==> src/rtl/adder_pkg.sv <==
// Shared types and helpers for the chunked serial adder.
// Holds the FSM state encoding, the geometry check and the chunk-index width helper.
package adder_pkg;

    typedef enum logic [1:0] {
        IDLE = 2'd0,
        BUSY = 2'd1,
        DONE = 2'd2
    } state_t;

    function automatic bit chunk_cfg_ok(input int width, input int chunk);
        return (chunk > 0) && (width >= 2) && (width % chunk == 0);
    endfunction

    // Index width is never allowed to collapse to zero bits for a single chunk.
    function automatic int idx_width(input int nchunk);
        return (nchunk <= 2) ? 1 : $clog2(nchunk);
    endfunction

endpackage

==> src/rtl/chunk_adder.sv <==
// CHUNK-bit ripple-carry adder built from full_adder cells.
// Purely combinational: zero latency, no backpressure.
module full_adder (
    input  logic a,
    input  logic b,
    input  logic ci,
    output logic s,
    output logic co
);
    assign s  = a ^ b ^ ci;
    assign co = (a & b) | (ci & (a ^ b));
endmodule

module chunk_adder #(
    parameter int CHUNK = 4
) (
    input  logic [CHUNK-1:0] a,
    input  logic [CHUNK-1:0] b,
    input  logic             cin,
    output logic [CHUNK-1:0] sum,
    output logic             cout,
    output logic             c_msb
);
    // Each stage owns its own carry nets so the chain is not one self-feeding vector.
    for (genvar i = 0; i < CHUNK; i++) begin : g_bit
        logic ci;
        logic co;
        if (i == 0) begin : g_first
            assign ci = cin;
        end else begin : g_next
            assign ci = g_bit[i-1].co;
        end
        full_adder u_fa (
            .a  (a[i]),
            .b  (b[i]),
            .ci (ci),
            .s  (sum[i]),
            .co (co)
        );
    end

    assign cout  = g_bit[CHUNK-1].co;
    assign c_msb = g_bit[CHUNK-1].ci;
endmodule

==> src/rtl/chunk_serial_adder.sv <==
// Purpose: WIDTH-bit add (A-B when ADDER_SUB_EN is defined), CHUNK bits per cycle, (WIDTH+1)-bit result.
// Latency: WIDTH/CHUNK cycles from the acceptance edge to out_valid.
// Backpressure: result held in DONE until out_ready; in_ready only in IDLE.
module chunk_serial_adder
    import adder_pkg::*;
#(
    parameter int WIDTH = 16,
    parameter int CHUNK = 4
) (
    input  logic             in_clk,
    input  logic             in_rst,
    input  logic             in_valid,
    output logic             in_ready,
    input  logic [WIDTH-1:0] in_a,
    input  logic [WIDTH-1:0] in_b,
    input  logic             in_sub,
    output logic             out_valid,
    input  logic             out_ready,
    output logic [WIDTH:0]   out,
    output logic             out_carry,
    output logic             out_ovf
);
    localparam int NCHUNK = WIDTH / CHUNK;
    localparam int IW     = idx_width(NCHUNK);
    localparam logic [IW-1:0] LAST_IDX = IW'(NCHUNK - 1);

    if (!chunk_cfg_ok(WIDTH, CHUNK)) begin : g_bad_cfg
        $error("chunk_serial_adder: WIDTH must be >= 2 and a multiple of CHUNK");
    end

    state_t         state_q, state_d;
    logic [WIDTH-1:0] a_q, a_d;
    logic [WIDTH-1:0] b_q, b_d;
    logic           carry_q, carry_d;
    logic [IW-1:0]  idx_q, idx_d;
    logic [WIDTH:0] out_q, out_d;
    logic           cflag_q, cflag_d;
    logic           ovf_q, ovf_d;

    logic [WIDTH-1:0] b_in;
    logic             cin_in;

`ifdef ADDER_SUB_EN
    assign b_in   = in_sub ? ~in_b : in_b;
    assign cin_in = in_sub;
`else
    logic unused_sub;
    assign unused_sub = in_sub;
    assign b_in       = in_b;
    assign cin_in     = 1'b0;
`endif

    logic [CHUNK-1:0] a_sl, b_sl, sum_sl;
    logic             cout, c_msb;

    assign a_sl = a_q[idx_q*CHUNK +: CHUNK];
    assign b_sl = b_q[idx_q*CHUNK +: CHUNK];

    chunk_adder #(.CHUNK(CHUNK)) u_chunk (
        .a     (a_sl),
        .b     (b_sl),
        .cin   (carry_q),
        .sum   (sum_sl),
        .cout  (cout),
        .c_msb (c_msb)
    );

    always_comb begin
        state_d = state_q;
        a_d     = a_q;
        b_d     = b_q;
        carry_d = carry_q;
        idx_d   = idx_q;
        out_d   = out_q;
        cflag_d = cflag_q;
        ovf_d   = ovf_q;
        case (state_q)
            IDLE: begin
                if (in_valid) begin
                    a_d     = in_a;
                    b_d     = b_in;
                    carry_d = cin_in;
                    idx_d   = '0;
                    state_d = BUSY;
                end
            end
            BUSY: begin
                out_d[idx_q*CHUNK +: CHUNK] = sum_sl;
                carry_d = cout;
                idx_d   = idx_q + 1'b1;
                if (idx_q == LAST_IDX) begin
                    // Sign bit of the widened result and flags come from the top chunk only.
                    out_d[WIDTH] = a_sl[CHUNK-1] ^ b_sl[CHUNK-1] ^ cout;
                    cflag_d      = cout;
                    ovf_d        = cout ^ c_msb;
                    idx_d        = '0;
                    state_d      = DONE;
                end
            end
            DONE: begin
                if (out_ready) begin
                    state_d = IDLE;
                end
            end
            default: state_d = IDLE;
        endcase
    end

    always_ff @(posedge in_clk or posedge in_rst) begin
        if (in_rst) begin
            state_q <= IDLE;
            a_q     <= '0;
            b_q     <= '0;
            carry_q <= 1'b0;
            idx_q   <= '0;
            out_q   <= '0;
            cflag_q <= 1'b0;
            ovf_q   <= 1'b0;
        end else begin
            state_q <= state_d;
            a_q     <= a_d;
            b_q     <= b_d;
            carry_q <= carry_d;
            idx_q   <= idx_d;
            out_q   <= out_d;
            cflag_q <= cflag_d;
            ovf_q   <= ovf_d;
        end
    end

    assign in_ready  = (state_q == IDLE);
    assign out_valid = (state_q == DONE);
    assign out       = out_q;
    assign out_carry = cflag_q;
    assign out_ovf   = ovf_q;

endmodule
==> config.mk <==
export PLATFORM = ihp-sg13g2
export DESIGN_NAME = chunk_serial_adder
export DESIGN_NICKNAME = d
export VERILOG_FILES = /design/src/rtl/adder_pkg.sv /design/src/rtl/chunk_adder.sv /design/src/rtl/chunk_serial_adder.sv
export SDC_FILE = /design/constraint.sdc
export NUM_CORES = 1
export LEC_CHECK = 0
export BUFFER_PORTS_ARGS = -buffer_cell sg13g2_buf_2
export CAP_MARGIN = 20
export CORE_MARGIN = 22
export CORE_UTILIZATION = 35
export DETAILED_ROUTE_END_ITERATION = 6
export GPL_TIMING_DRIVEN = 0
export MAX_ROUTING_LAYER = Metal4
export PLACE_DENSITY = 0.6
export SLEW_MARGIN = 10
export SYNTH_ARGS = -nofsm -noshare
export SYNTH_HDL_FRONTEND = slang
export SYNTH_SLANG_ARGS = --single-unit
==> constraint.sdc <==
create_clock -name in_clk -period 2.6 [get_ports in_clk]
set_input_delay 0 -clock in_clk [delete_from_list [all_inputs] [get_ports in_clk]]
set_output_delay 0 -clock in_clk [all_outputs]
set_load 0.02 [all_outputs]
==> results of run 1 <==
-- layout by cell type, fill, tap and decap left out, types with 3 or more instances in the layout --
cell           synthesis  routed
o21ai_1               10      10
nor2_1                12      12
nand2_1               14      14
xnor2_1                7       7
a22oi_1                6       6
mux2_1                45      45
dlygate4sd3_1          0      33
inv_1                  6       6
and2_1                 3       3
buf_1                  3      18
mux4_1                 8       8
dfrbpq_1              56      56
buf_4                  1      10
nand2b_1               4       4
buf_2                  1      57
a21oi_1                3       3
-- area by class of cell --
type / instances / area (um2) / area share (%)
inverter: 6 / 32.7 / 0.548
sequential: 56 / 2740 / 46.1
clock buffer: 9 / 131 / 2.19
timing repair buffer: 104 / 1160 / 19.4
buffer: 7 / 136 / 2.28
multi-input combinational: 121 / 1760 / 29.5
-- timing repair --
action	in CTS	in global routing
endpoints found under the setup margin	0	0
hold endpoints to repair	33	0
hold buffers	33	0
setup buffers	0	0
gates resized for setup	0	0
-- registers in the layout, summed over array words and instances, names as in the netlist --
name       cells
state_q        2
out_carry      1
out           17
carry_q        1
out_ovf        1
b_q           16
idx_q          2
a_q           16
-- routing by layer --
metal   up-vias  routed length [um]
Metal5        -                   0
Metal3       14                4190
Metal4        0                 110
Metal1      951                   -
Metal2      772                4570
-- cells by family (layout without fill, tap and decap cells) --
group	after synthesis	in the layout	share of synthesized area (%)
simple gates	40	40	6.95
flops	56	56	58.7
mux	53	53	24.0
compound gates	20	20	4.19
xor+xnor	8	8	2.49
buf+inv	13	126	3.61
-- critical path: cells and delay by family (launching register included) --
family / cells / cell delay (ns)
simple gates: 1 / 0.07
buf+inv: 3 / 0.38
compound gates: 3 / 0.38
flops: 1 / 0.23
mux: 1 / 0.36
xor+xnor: 1 / 0.26
-- path summary, 6_finish.rpt --
path,start,to,slack [ns]
min,in_valid,state_q[0],0.06
max reg2reg,idx_q[0],out[11],0.79
max in group asynchronous,in_rst,a_q[6],1.72
min reg2reg,out[15],out[15],0.28
max,idx_q[0],out[11],0.79
min in group asynchronous,in_rst,out[9],0.10
-- cell usage after synthesis (all sizes together), types with 3 or more instances --
library cell / instances / area (um2)
a21oi: 3 / 27.2
a22oi: 6 / 65.1
and2: 3 / 27.2
buf: 7 / 136
dfrbpq: 56 / 2740
inv: 6 / 32.7
mux2: 45 / 816
mux4: 8 / 305
nand2: 15 / 112
nand2b: 4 / 36.3
nor2: 14 / 109
o21ai: 10 / 90.7
xnor2: 7 / 102
-- stage by stage --
stage | hold WS [ns] | instances | instance area, um2
after floorplan | 0.128 | 190 | 4670
after global placement | 0.192 | 246 | 5180
after detailed placement | 0.193 | 261 | 5290
after CTS | 0.0453 | 303 | 5960
after global routing | 0.0483 | 303 | 5960
final | 0.0554 | 303 | 5960
==> summary.md, run 1 <==
| Metric | Value |
|---|---|
| FILL cells | `743` |
| Via density | `5.73` |
| First-pass GRT wire length | `13700 um` |
| Crit path arrival time | `1.92 ns` |
| Peak Freq | `552 MHz` |
| Wire length per cell | `29.3 um` |
| Critical path capture point type | `flop` |
| Tightest Hold Check Type | `input port to flop` |
| Crit-path max cell delay | `0.36 ns` |
| Seq/Total Area, Yosys | `58.7%` |
| Die Width | `160 um` |
| Die Ht | `160 um` |
| Clock Latency Late Sink | `0.24 ns` |
| Post-Syn Area | `0.00467 mm2` |
| Initial DRC count | `40` |
| Worst path slowest cell | `mux4_1` |
| I/O pin cnt | `58` |
| Layout area overhead | `27.5%` |
| Crit Path Max Fanout | `8` |
| Period utilization | `69.7%` |
| Synth warn | `1` |
| Setup CP Type | `flop to flop` |
| Share of cells above drive strength 1 | `24.1%` |
| Final Hold Viols | `0` |
| Mapped Cells | `190` |
| H-Tree Depth | `3` |
| Grt peak-use layer | `Metal2` |
| Hold Crit Depth | `3` |
| Vias in the first global route | `1966` |
| Clk buf depth | `2` |
| Root buf cell | `buf_4` |
| Max Cap Violations | `0` |
| Clock Sink Count | `56` |
| N_diodes | `0` |
| CTS clock-pin slew for the worst setup and hold paths | `0.05 ns` |
| Crit-path cells | `buf_16, buf_16, buf_1, mux4_1, nand2_2, o21ai_1, a22oi_1, xnor2_1, o21ai_1` |
| Synth Register Bits | `56` |
| Max Slew Vio Count | `0` |
| Dpl ws | `0.786 ns` |
| Metal4 Usage GRT | `0%` |
| RSZ-0062 raised after global routing | `false` |
| Metal2 usage in global routing | `11.5%` |
| Net Count, Synth | `227` |
| Slew @ Worst Pin | `0.263 ns` |
| Initial core utilization | `35.8%` |
| Period minus WS final | `1.81 ns` |
| Antenna violation net count after detailed routing | `0` |
| First-pass iteration count of the detailed router | `4` |
| Row Count | `30` |
| Top_reg_cell synth | `dfrbpq_1` |
| Status | `finished, final reports clean` |
| Crit path launch type | `flop` |
| Overall die area | `0.0254 mm2` |
| Setup TNS | `0 ns` |
| Largest net degree at the start of global routing | `9` |
| Routed wire length | `8870 um` |
| CTS tree | `built` |
| Core area | `0.0131 mm2` |
| Residual DRC | `0` |
| Final core utilization | `45.6%` |
| Layout Skew | `0.0104 ns` |
| Final setup vio count | `0` |
| Cts bufs inserted | `9` |
| Routability cong. | `0.654` |
| GR Util Metal3 | `8.50%` |
| N_taps | `0` |
| Worst endpoint required time | `2.71 ns` |
| Post-route setup slack | `0.788 ns` |
| Worst r2r path cells | `9` |
| Port Buffers | `56` |
| Netlist cell types | `24` |
| Total gr overflow | `0` |
| Antenna violations before repair | `0` |
| Layout net count | `342` |
| Detailed Place HPWL | `6900 um` |
| Syn Area/Cell | `24.6 um2` |
| GRT Resource Usage Total | `6.85%` |
| Vias | `1737` |
| Worst slew margin | `89.5%` |
| Pins over their fanout limit | `0` |
Power of run 1 is not shown: default switching activity piles up to over one toggle a cycle in this logic, so the estimate is an artifact.
==> run 2, diff against run 1 <==
==> constraint.sdc (replaced) <==
create_clock -name in_clk -period 1.8 [get_ports in_clk]
set_input_delay 0 -clock in_clk [delete_from_list [all_inputs] [get_ports in_clk]]
set_output_delay 0 -clock in_clk [all_outputs]
set_load 0.02 [all_outputs]
==> run 2 against run 1 <==
Against the previous run: core utilization up 0.14 points; register-to-register slack worse by 0.67 ns; routed wire length up 0.42%; first-iteration DRC count down 7.5%; clock skew down 0.0010 ns; worst hold slack better by 0.0041 ns; sequential cell count unchanged; critical path type unchanged; largest cell class unchanged; highest routed layer unchanged.
==> summary.md, run 2 (synthesis results as in run 1) <==
| Metric | Value |
|---|---|
| Status | `finished, final reports clean` |
| Antenna violation net count after detailed routing | `0 (unchanged)` |
| Commonest non-fill, non-tap cell in the layout | `buf_2` |
| Root buf cell | `buf_4` |
| Multi-input logic area | `0.00176 mm2 (unchanged)` |
| Largest net degree at the start of global routing | `9 (unchanged)` |
| Seq. cell area | `0.00274 mm2 (unchanged)` |
| First-pass GRT wire length | `13700 um (+0.10%)` |
| Die Width | `160 um (unchanged)` |
| Final Hold Viols | `0 (unchanged)` |
| Via density | `5.72 (-0.26%)` |
| Routability cong. | `0.654 (unchanged)` |
| Metal2 usage in global routing | `11.6% (+0.018 points)` |
| Layout net count | `344 (+0.58%)` |
| Crit path arrival time | `1.80 ns (-0.12 ns)` |
| Crit path launch type | `flop` |
| Worst endpoint required time | `1.92 ns (-0.79 ns)` |
| Row Count | `30 (unchanged)` |
| Vias in the first global route | `1970 (+0.20%)` |
| Grt peak-use layer | `Metal2` |
| Initial core utilization | `35.8% (unchanged)` |
| Wire length on Metal4 | `81 um (-26%)` |
| Fin cells | `305 (+0.66%)` |
| Overall die area | `0.0254 mm2 (unchanged)` |
| Crit-path max cell delay | `0.24 ns (-0.12 ns)` |
| N_taps | `0 (unchanged)` |
| GRT Resource Usage Total | `6.86% (about the same)` |
| Total gr overflow | `0 (unchanged)` |
| Most frequent cells in the layout | `59 x buf_2, 56 x dfrbpq_1, 45 x mux2_1` |
| Residual DRC | `0 (unchanged)` |
| Vias | `1744 (+0.40%)` |
| Clk buf depth | `2 (unchanged)` |
| GR Util Metal3 | `8.50% (unchanged)` |
| N_diodes | `0 (unchanged)` |
| Die Ht | `160 um (unchanged)` |
| CTS tree | `built` |
| Metal4 Usage GRT | `0% (unchanged)` |
| Setup CP Type | `flop to flop` |
| Layout area overhead | `27.9%` |
| Wl on Metal2 | `4630 um (+1.5%)` |
| Crit-path cells | `buf_4, buf_1, mux4_1, a21oi_1, o21ai_1, a22oi_1, xnor2_1, buf_2, o21ai_1` |
| Slew @ Worst Pin | `0.263 ns (-0.000614 ns)` |
| Clock Latency Late Sink | `0.24 ns (about the same)` |
| Period minus WS final | `1.68 ns (-0.129 ns)` |
| Final instance area | `0.00597 mm2 (+0.30%)` |
| Core area | `0.0131 mm2 (unchanged)` |
| CTS clock-pin slew for the worst setup and hold paths | `0.05 ns (about the same)` |
| Max reg flops | `17 (unchanged)` |
| I/O pin cnt | `58 (unchanged)` |
| Period utilization | `93.5% (+24 points)` |
| Worst slew margin | `89.5% (about the same)` |
| RSZ-0062 raised after global routing | `false` |
| Pins over their fanout limit | `0 (unchanged)` |
| Buf/Inv on CP | `3 (unchanged)` |
| Max Cap Violations | `0 (unchanged)` |
| Dpl cell area | `0.00529 mm2 (unchanged)` |
| H-Tree Depth | `3 (unchanged)` |
| Initial DRC count | `37 (-7.5%)` |
| Detailed Place HPWL | `6900 um (unchanged)` |
| Crit-path most repeated cell | `o21ai_1` |
| Placed cells | `261 (unchanged)` |
| Tightest Hold Check Type | `input port to flop` |
| Clock Sink Count | `56 (unchanged)` |
| Crit Path Max Fanout | `8 (unchanged)` |
| First-pass iteration count of the detailed router | `4 (unchanged)` |
| Max Slew Vio Count | `0 (unchanged)` |
| Port Buffers | `56 (unchanged)` |
| Layout Skew | `0.00933 ns (-0.00102 ns)` |
| Share of cells above drive strength 1 | `24.6% (+0.50 points)` |
| Worst path slowest cell | `mux4_1` |
| Final setup vio count | `0 (unchanged)` |
| Critical path's top delay family | `compound AO/OA/AOI/OAI gates` |
| Wire length per cell | `29.2 um (-0.24%)` |
| Cts bufs inserted | `9 (unchanged)` |
| Antenna violations before repair | `0 (unchanged)` |
| Critical path capture point type | `flop` |
| Metal3 WL post-DR | `4190 um (about the same)` |
| FILL cells | `743 (unchanged)` |
| Peak Freq | `594 MHz (+7.7%)` |
| Routed wire length | `8910 um (+0.42%)` |
[run 2: changes by cell type in the layout (fill, tap and decap cells not counted), sizes merged]
| cell | delta |
|---|---|
| buf | +2 |
[run 2: layer usage]
layer | part of all wire [%] | vias up
Metal5 | 0 | -
Metal4 | 0.91 | 0
Metal3 | 47 | 12
Metal2 | 52 | 778
Metal1 | - | 954
[run 2: worst paths after layout]
| path | startpoint | endpoint | slack (ns) | cells past startpoint |
|---|---|---|---|---|
| worst max-delay path | idx_q[1] | out[11] | 0.12 | 9 |
| worst min register to register | out[15] | out[15] | 0.28 | 2 |
| min in group asynchronous | in_rst | out[9] | 0.10 | 3 |
| max in group asynchronous | in_rst | a_q[6] | 0.92 | 6 |
| worst min-delay path | in_valid | state_q[0] | 0.06 | 3 |
| worst max register to register | idx_q[1] | out[11] | 0.12 | 9 |
[run 2: worst min-delay path: stages]
cell	delay, ns
buf_2	0.06
o21ai_1	0.12
a21oi_1	0.06
[run 2: cell type report]
class,instances,area share (%)
Sequential cell,56,45.9
Multi-Input combinational cell,121,29.4
Timing Repair Buffer,106,19.6
Buffer,7,2.28
Clock buffer,9,2.19
Inverter,6,0.547
[run 2: what timing repair did]
item | in CTS | in global routing
hold endpoints to repair | 33 | 0
pin swaps | 1 | 1
hold buffers | 33 | 0
setup buffers | 1 | 1
setup endpoints to repair | 4 | 4
resized for setup | 1 | 0
[run 2: stage by stage]
stage	setup slack (ns)	hold slack, ns	utilization (%)	setup TNS [ns]
3_5_place_dp	-0.0141	0.193	40.5	-0.0248
6_report	0.117	0.0596	45.7	0
2_1_floorplan	0.513	0.128	-	0
5_1_grt	0.00762	0.0475	45.7	0
3_3_place_gp	0.193	0.192	39.6	0
4_1_cts	0.0612	0.0444	45.7	0
Power of run 2 is left out for the same reason.
==> run 3, diff against run 2 <==
--- a/config.mk
+++ b/config.mk
@@ -5,6 +5,7 @@
 export SDC_FILE = /design/constraint.sdc
 export NUM_CORES = 1
 export LEC_CHECK = 0
+export ABC_AREA = 1
 export BUFFER_PORTS_ARGS = -buffer_cell sg13g2_buf_2
 export CAP_MARGIN = 20
 export CORE_MARGIN = 22
==> run 3 against run 2 <==
Against the previous run: clock-buffer cell count unchanged; critical path depth up 4; first-iteration DRC count up 68%; die area down 0.96%; core utilization up 0.15 points; clock skew down 0.0017 ns; area after synthesis down 1.3%; sequential cell count unchanged; via count up 12%; worst setup slack better by 0.041 ns; global-route usage up 0.17 points; highest routed layer unchanged.
==> summary.md, run 3 <==
| Metric | Value |
|---|---|
| Status | `finished, final reports clean` |
| Residual DRC | `0 (unchanged)` |
| I/O pin cnt | `58 (unchanged)` |
| Critical path capture point type | `flop` |
| Hold Path Sink | `idx_q[1]` |
| Period minus WS final | `1.64 ns (-0.0405 ns)` |
| Port Buffers | `56 (unchanged)` |
| Crit path launch type | `flop` |
| Vias in the first global route | `2154 (+9.3%)` |
| Final core utilization | `45.9% (+0.15 points)` |
| Antenna violations before repair | `0 (unchanged)` |
| Placed cells | `309 (+18%)` |
| Final Hold Viols | `0 (unchanged)` |
| Initial core utilization | `35.6% (-0.18 points)` |
| Reg2reg end | `out[10]` |
| Clock Sink Count | `56 (unchanged)` |
| CTS tree | `built` |
| Die Width | `159 um (-0.48%)` |
| Tightest Hold Check Type | `input port to flop` |
| First-pass iteration count of the detailed router | `4 (unchanged)` |
| Top_reg_cell synth | `dfrbpq_1` |
| Critical R2R Launch | `idx_q[1]` |
| Root buf cell | `buf_4` |
| Crit Path Max Fanout | `8 (unchanged)` |
| Worst endpoint required time | `1.92 ns (about the same)` |
| Total gr overflow | `0 (unchanged)` |
| Max Cap Violations | `0 (unchanged)` |
| Uppermost layer routed | `Metal4` |
| Final setup vio count | `0 (unchanged)` |
| Die Ht | `159 um (-0.48%)` |
| Power density cells | `898 mW/mm2` |
| Detailed Place HPWL | `7070 um (+2.4%)` |
| Wire length on Metal4 | `142 um (+75%)` |
| Overall die area | `0.0252 mm2 (-0.96%)` |
| FILL cells | `765 (+3.0%)` |
| Netlist cell types | `22 (-8.3%)` |
| Routed wire length | `9170 um (+3.0%)` |
| Max reg flops | `17 (unchanged)` |
| Worst Hold Launch | `in_valid` |
| Clock Latency Late Sink | `0.23 ns (about the same)` |
| Synth warn | `1 (unchanged)` |
| Worst r2r path cells | `13 (+4)` |
| Seq/Total Area, Yosys | `59.5% (+0.78 points)` |
| Worst slew margin | `88.9% (-0.58 points)` |
| Layout Skew | `0.00766 ns (-0.00167 ns)` |
| Via density | `5.53 (-3.2%)` |
| Period utilization | `91.2% (-2.3 points)` |
| Core area | `0.0130 mm2 (-0.83%)` |
| Synth top cells by count | `56 x dfrbpq_1, 31 x mux2_1, 31 x nor2_1` |
| Fin cells | `353 (+16%)` |
| Wl on Metal2 | `4480 um (-3.4%)` |
| H-Tree Depth | `3 (unchanged)` |
| Cell taking the most area after synthesis | `dfrbpq_1` |
| Clk buf depth | `2 (unchanged)` |
| Post-Syn Area | `0.00461 mm2 (-1.3%)` |
| Largest net degree at the start of global routing | `9 (unchanged)` |
| Routability cong. | `0.658 (+0.50%)` |
| Metal3 WL post-DR | `4550 um (+8.5%)` |
| Syn Area/Cell | `19.4 um2 (-21%)` |
| Layout net count | `392 (+14%)` |
| Slew @ Worst Pin | `0.277 ns (+0.0144 ns)` |
| Crit path arrival time | `1.76 ns (-0.04 ns)` |
| Most common cell in the netlist | `dfrbpq_1` |
| Synth top area share | `59.5% (+0.78 points)` |
| GRT Resource Usage Total | `7.03% (+0.17 points)` |
| Most frequent cells in the layout | `59 x buf_2, 56 x dfrbpq_1, 33 x dlygate4sd3_1` |
| RSZ-0062 raised after global routing | `false` |
| Mapped Cells | `237 (+25%)` |
| Hold Crit Depth | `4 (+1)` |
| Wire length per cell | `26.0 um (-11%)` |
| Leakage | `478 nW` |
| Layout area overhead | `29.0%` |
| N_taps | `0 (unchanged)` |
| Row Count | `30 (unchanged)` |
| CTS clock-pin slew for the worst setup and hold paths | `0.05 ns (about the same)` |
| Cts bufs inserted | `9 (unchanged)` |
| Max Slew Vio Count | `0 (unchanged)` |
| N_diodes | `0 (unchanged)` |
| Pins over their fanout limit | `0 (unchanged)` |
| Peak Freq | `609 MHz (+2.5%)` |
| Slack of the worst reg-to-reg path | `0.16 ns (+0.04 ns)` |
| Commonest non-fill, non-tap cell in the layout | `buf_2` |
| Net Count, Synth | `274 (+21%)` |
| Vias | `1953 (+12%)` |
| Share of cells above drive strength 1 | `23.8% (-0.79 points)` |
| Worst vdd ir | `0.0145 V` |
| Synth Register Bits | `56 (unchanged)` |
| Synth area leaders | `dfrbpq_1 60%, mux2_1 12%, nor2_1 4.9%` |
| Antenna violation net count after detailed routing | `0 (unchanged)` |
| Setup CP Type | `flop to flop` |
| First-pass GRT wire length | `14200 um (+3.2%)` |
| Initial DRC count | `62 (+68%)` |
==> run 3: cell types whose count changed after synthesis, sizes merged, moves of 4 or more <==
cell and delta:
mux2 -14, nand2 +17, nor2 +19, a21oi +16
xnor2 -4, inv +16, mux4 -8, a221oi +4
nand3 +8
==> run 3: cell type report <==
cell class | instances | area [um2] | share of cell area [%]
Inverter | 22 | 129 | 2.17
Multi-Input combinational cell | 153 | 1640 | 27.7
Clock buffer | 9 | 131 | 2.20
Buffer | 6 | 98.0 | 1.65
Timing Repair Buffer | 107 | 1200 | 20.2
Sequential cell | 56 | 2740 | 46.2
==> run 3: worst max-delay path, stage by stage, from the launching register on <==
cell and delay, ns:
dfrbpq_1 0.21, buf_16 0.09, buf_2 0.11, nor2_2 0.12, buf_8 0.11, nand2_1 0.05
o21ai_1 0.06, nor2_1 0.08, xnor2_1 0.13, o21ai_1 0.15, buf_1 0.11, xor2_1 0.10
buf_2 0.11, mux2_1 0.10
==> run 3: per-layer routing <==
metal,global-route usage (%),vias up
Metal2,11.6,864
Metal5,-,-
Metal4,0,0
Metal1,-,1070
Metal3,8.92,19
==> run 3: logic make-up (layout without fill, tap and decap cells) <==
logic type | after synthesis | in the layout | synth area share [%]
multiplexers | 31 | 31 | 12.2
XOR/XNOR | 5 | 5 | 1.57
flip-flops | 56 | 56 | 59.5
AO/OA/AOI/OAI | 39 | 39 | 8.27
AND/OR/NAND/NOR | 78 | 78 | 13.5
buffers and inverters | 28 | 144 | 4.92
==> run 3: through the flow <==
step	setup slack, ns	area [um2]	hold WS (ns)	total power (W)	TNS, ns
after global placement	0.167	5120	0.179	0.00474	0
after global routing	0.00842	5940	0.0545	0.00568	0
after detailed placement	-0.0276	5230	0.182	0.00481	-0.159
after CTS	0.00708	5910	0.0345	0.00534	0
final	0.158	5940	0.0538	0.00534	0
after floorplan	0.478	4610	0.114	0.00417	0
==> run 3: worst max path at each step <==
stage | start | endpoint | slack, ns | cells after the start
finish | idx_q[1] | out[10] | 0.16 | 13
CTS | idx_q[1] | out[11] | 0.007 | 15
detailed placement | idx_q[1] | out[14] | -0.03 | 11
global placement | in_rst | a_q[0] | 0.17 | 2
global route | idx_q[1] | out[7] | 0.008 | 16
floorplan | idx_q[1] | out[15] | 0.48 | 13
==> run 3: repair_timing <==
item | CTS | global route
setup endpoints to repair | 8 | 12
pin swaps | 1 | 1
hold buffers | 33 | 0
hold endpoints to repair | 33 | 0
setup buffers | 1 | 1
gates resized for setup | 1 | 5
==> run 3: power by group <==
part	internal, W	switching (W)
sequential	0.00253	0.000198
clock	0.000185	0.000257
combinational	0.000971	0.00120
No activity file was read; power rests on OpenSTA's default activity.
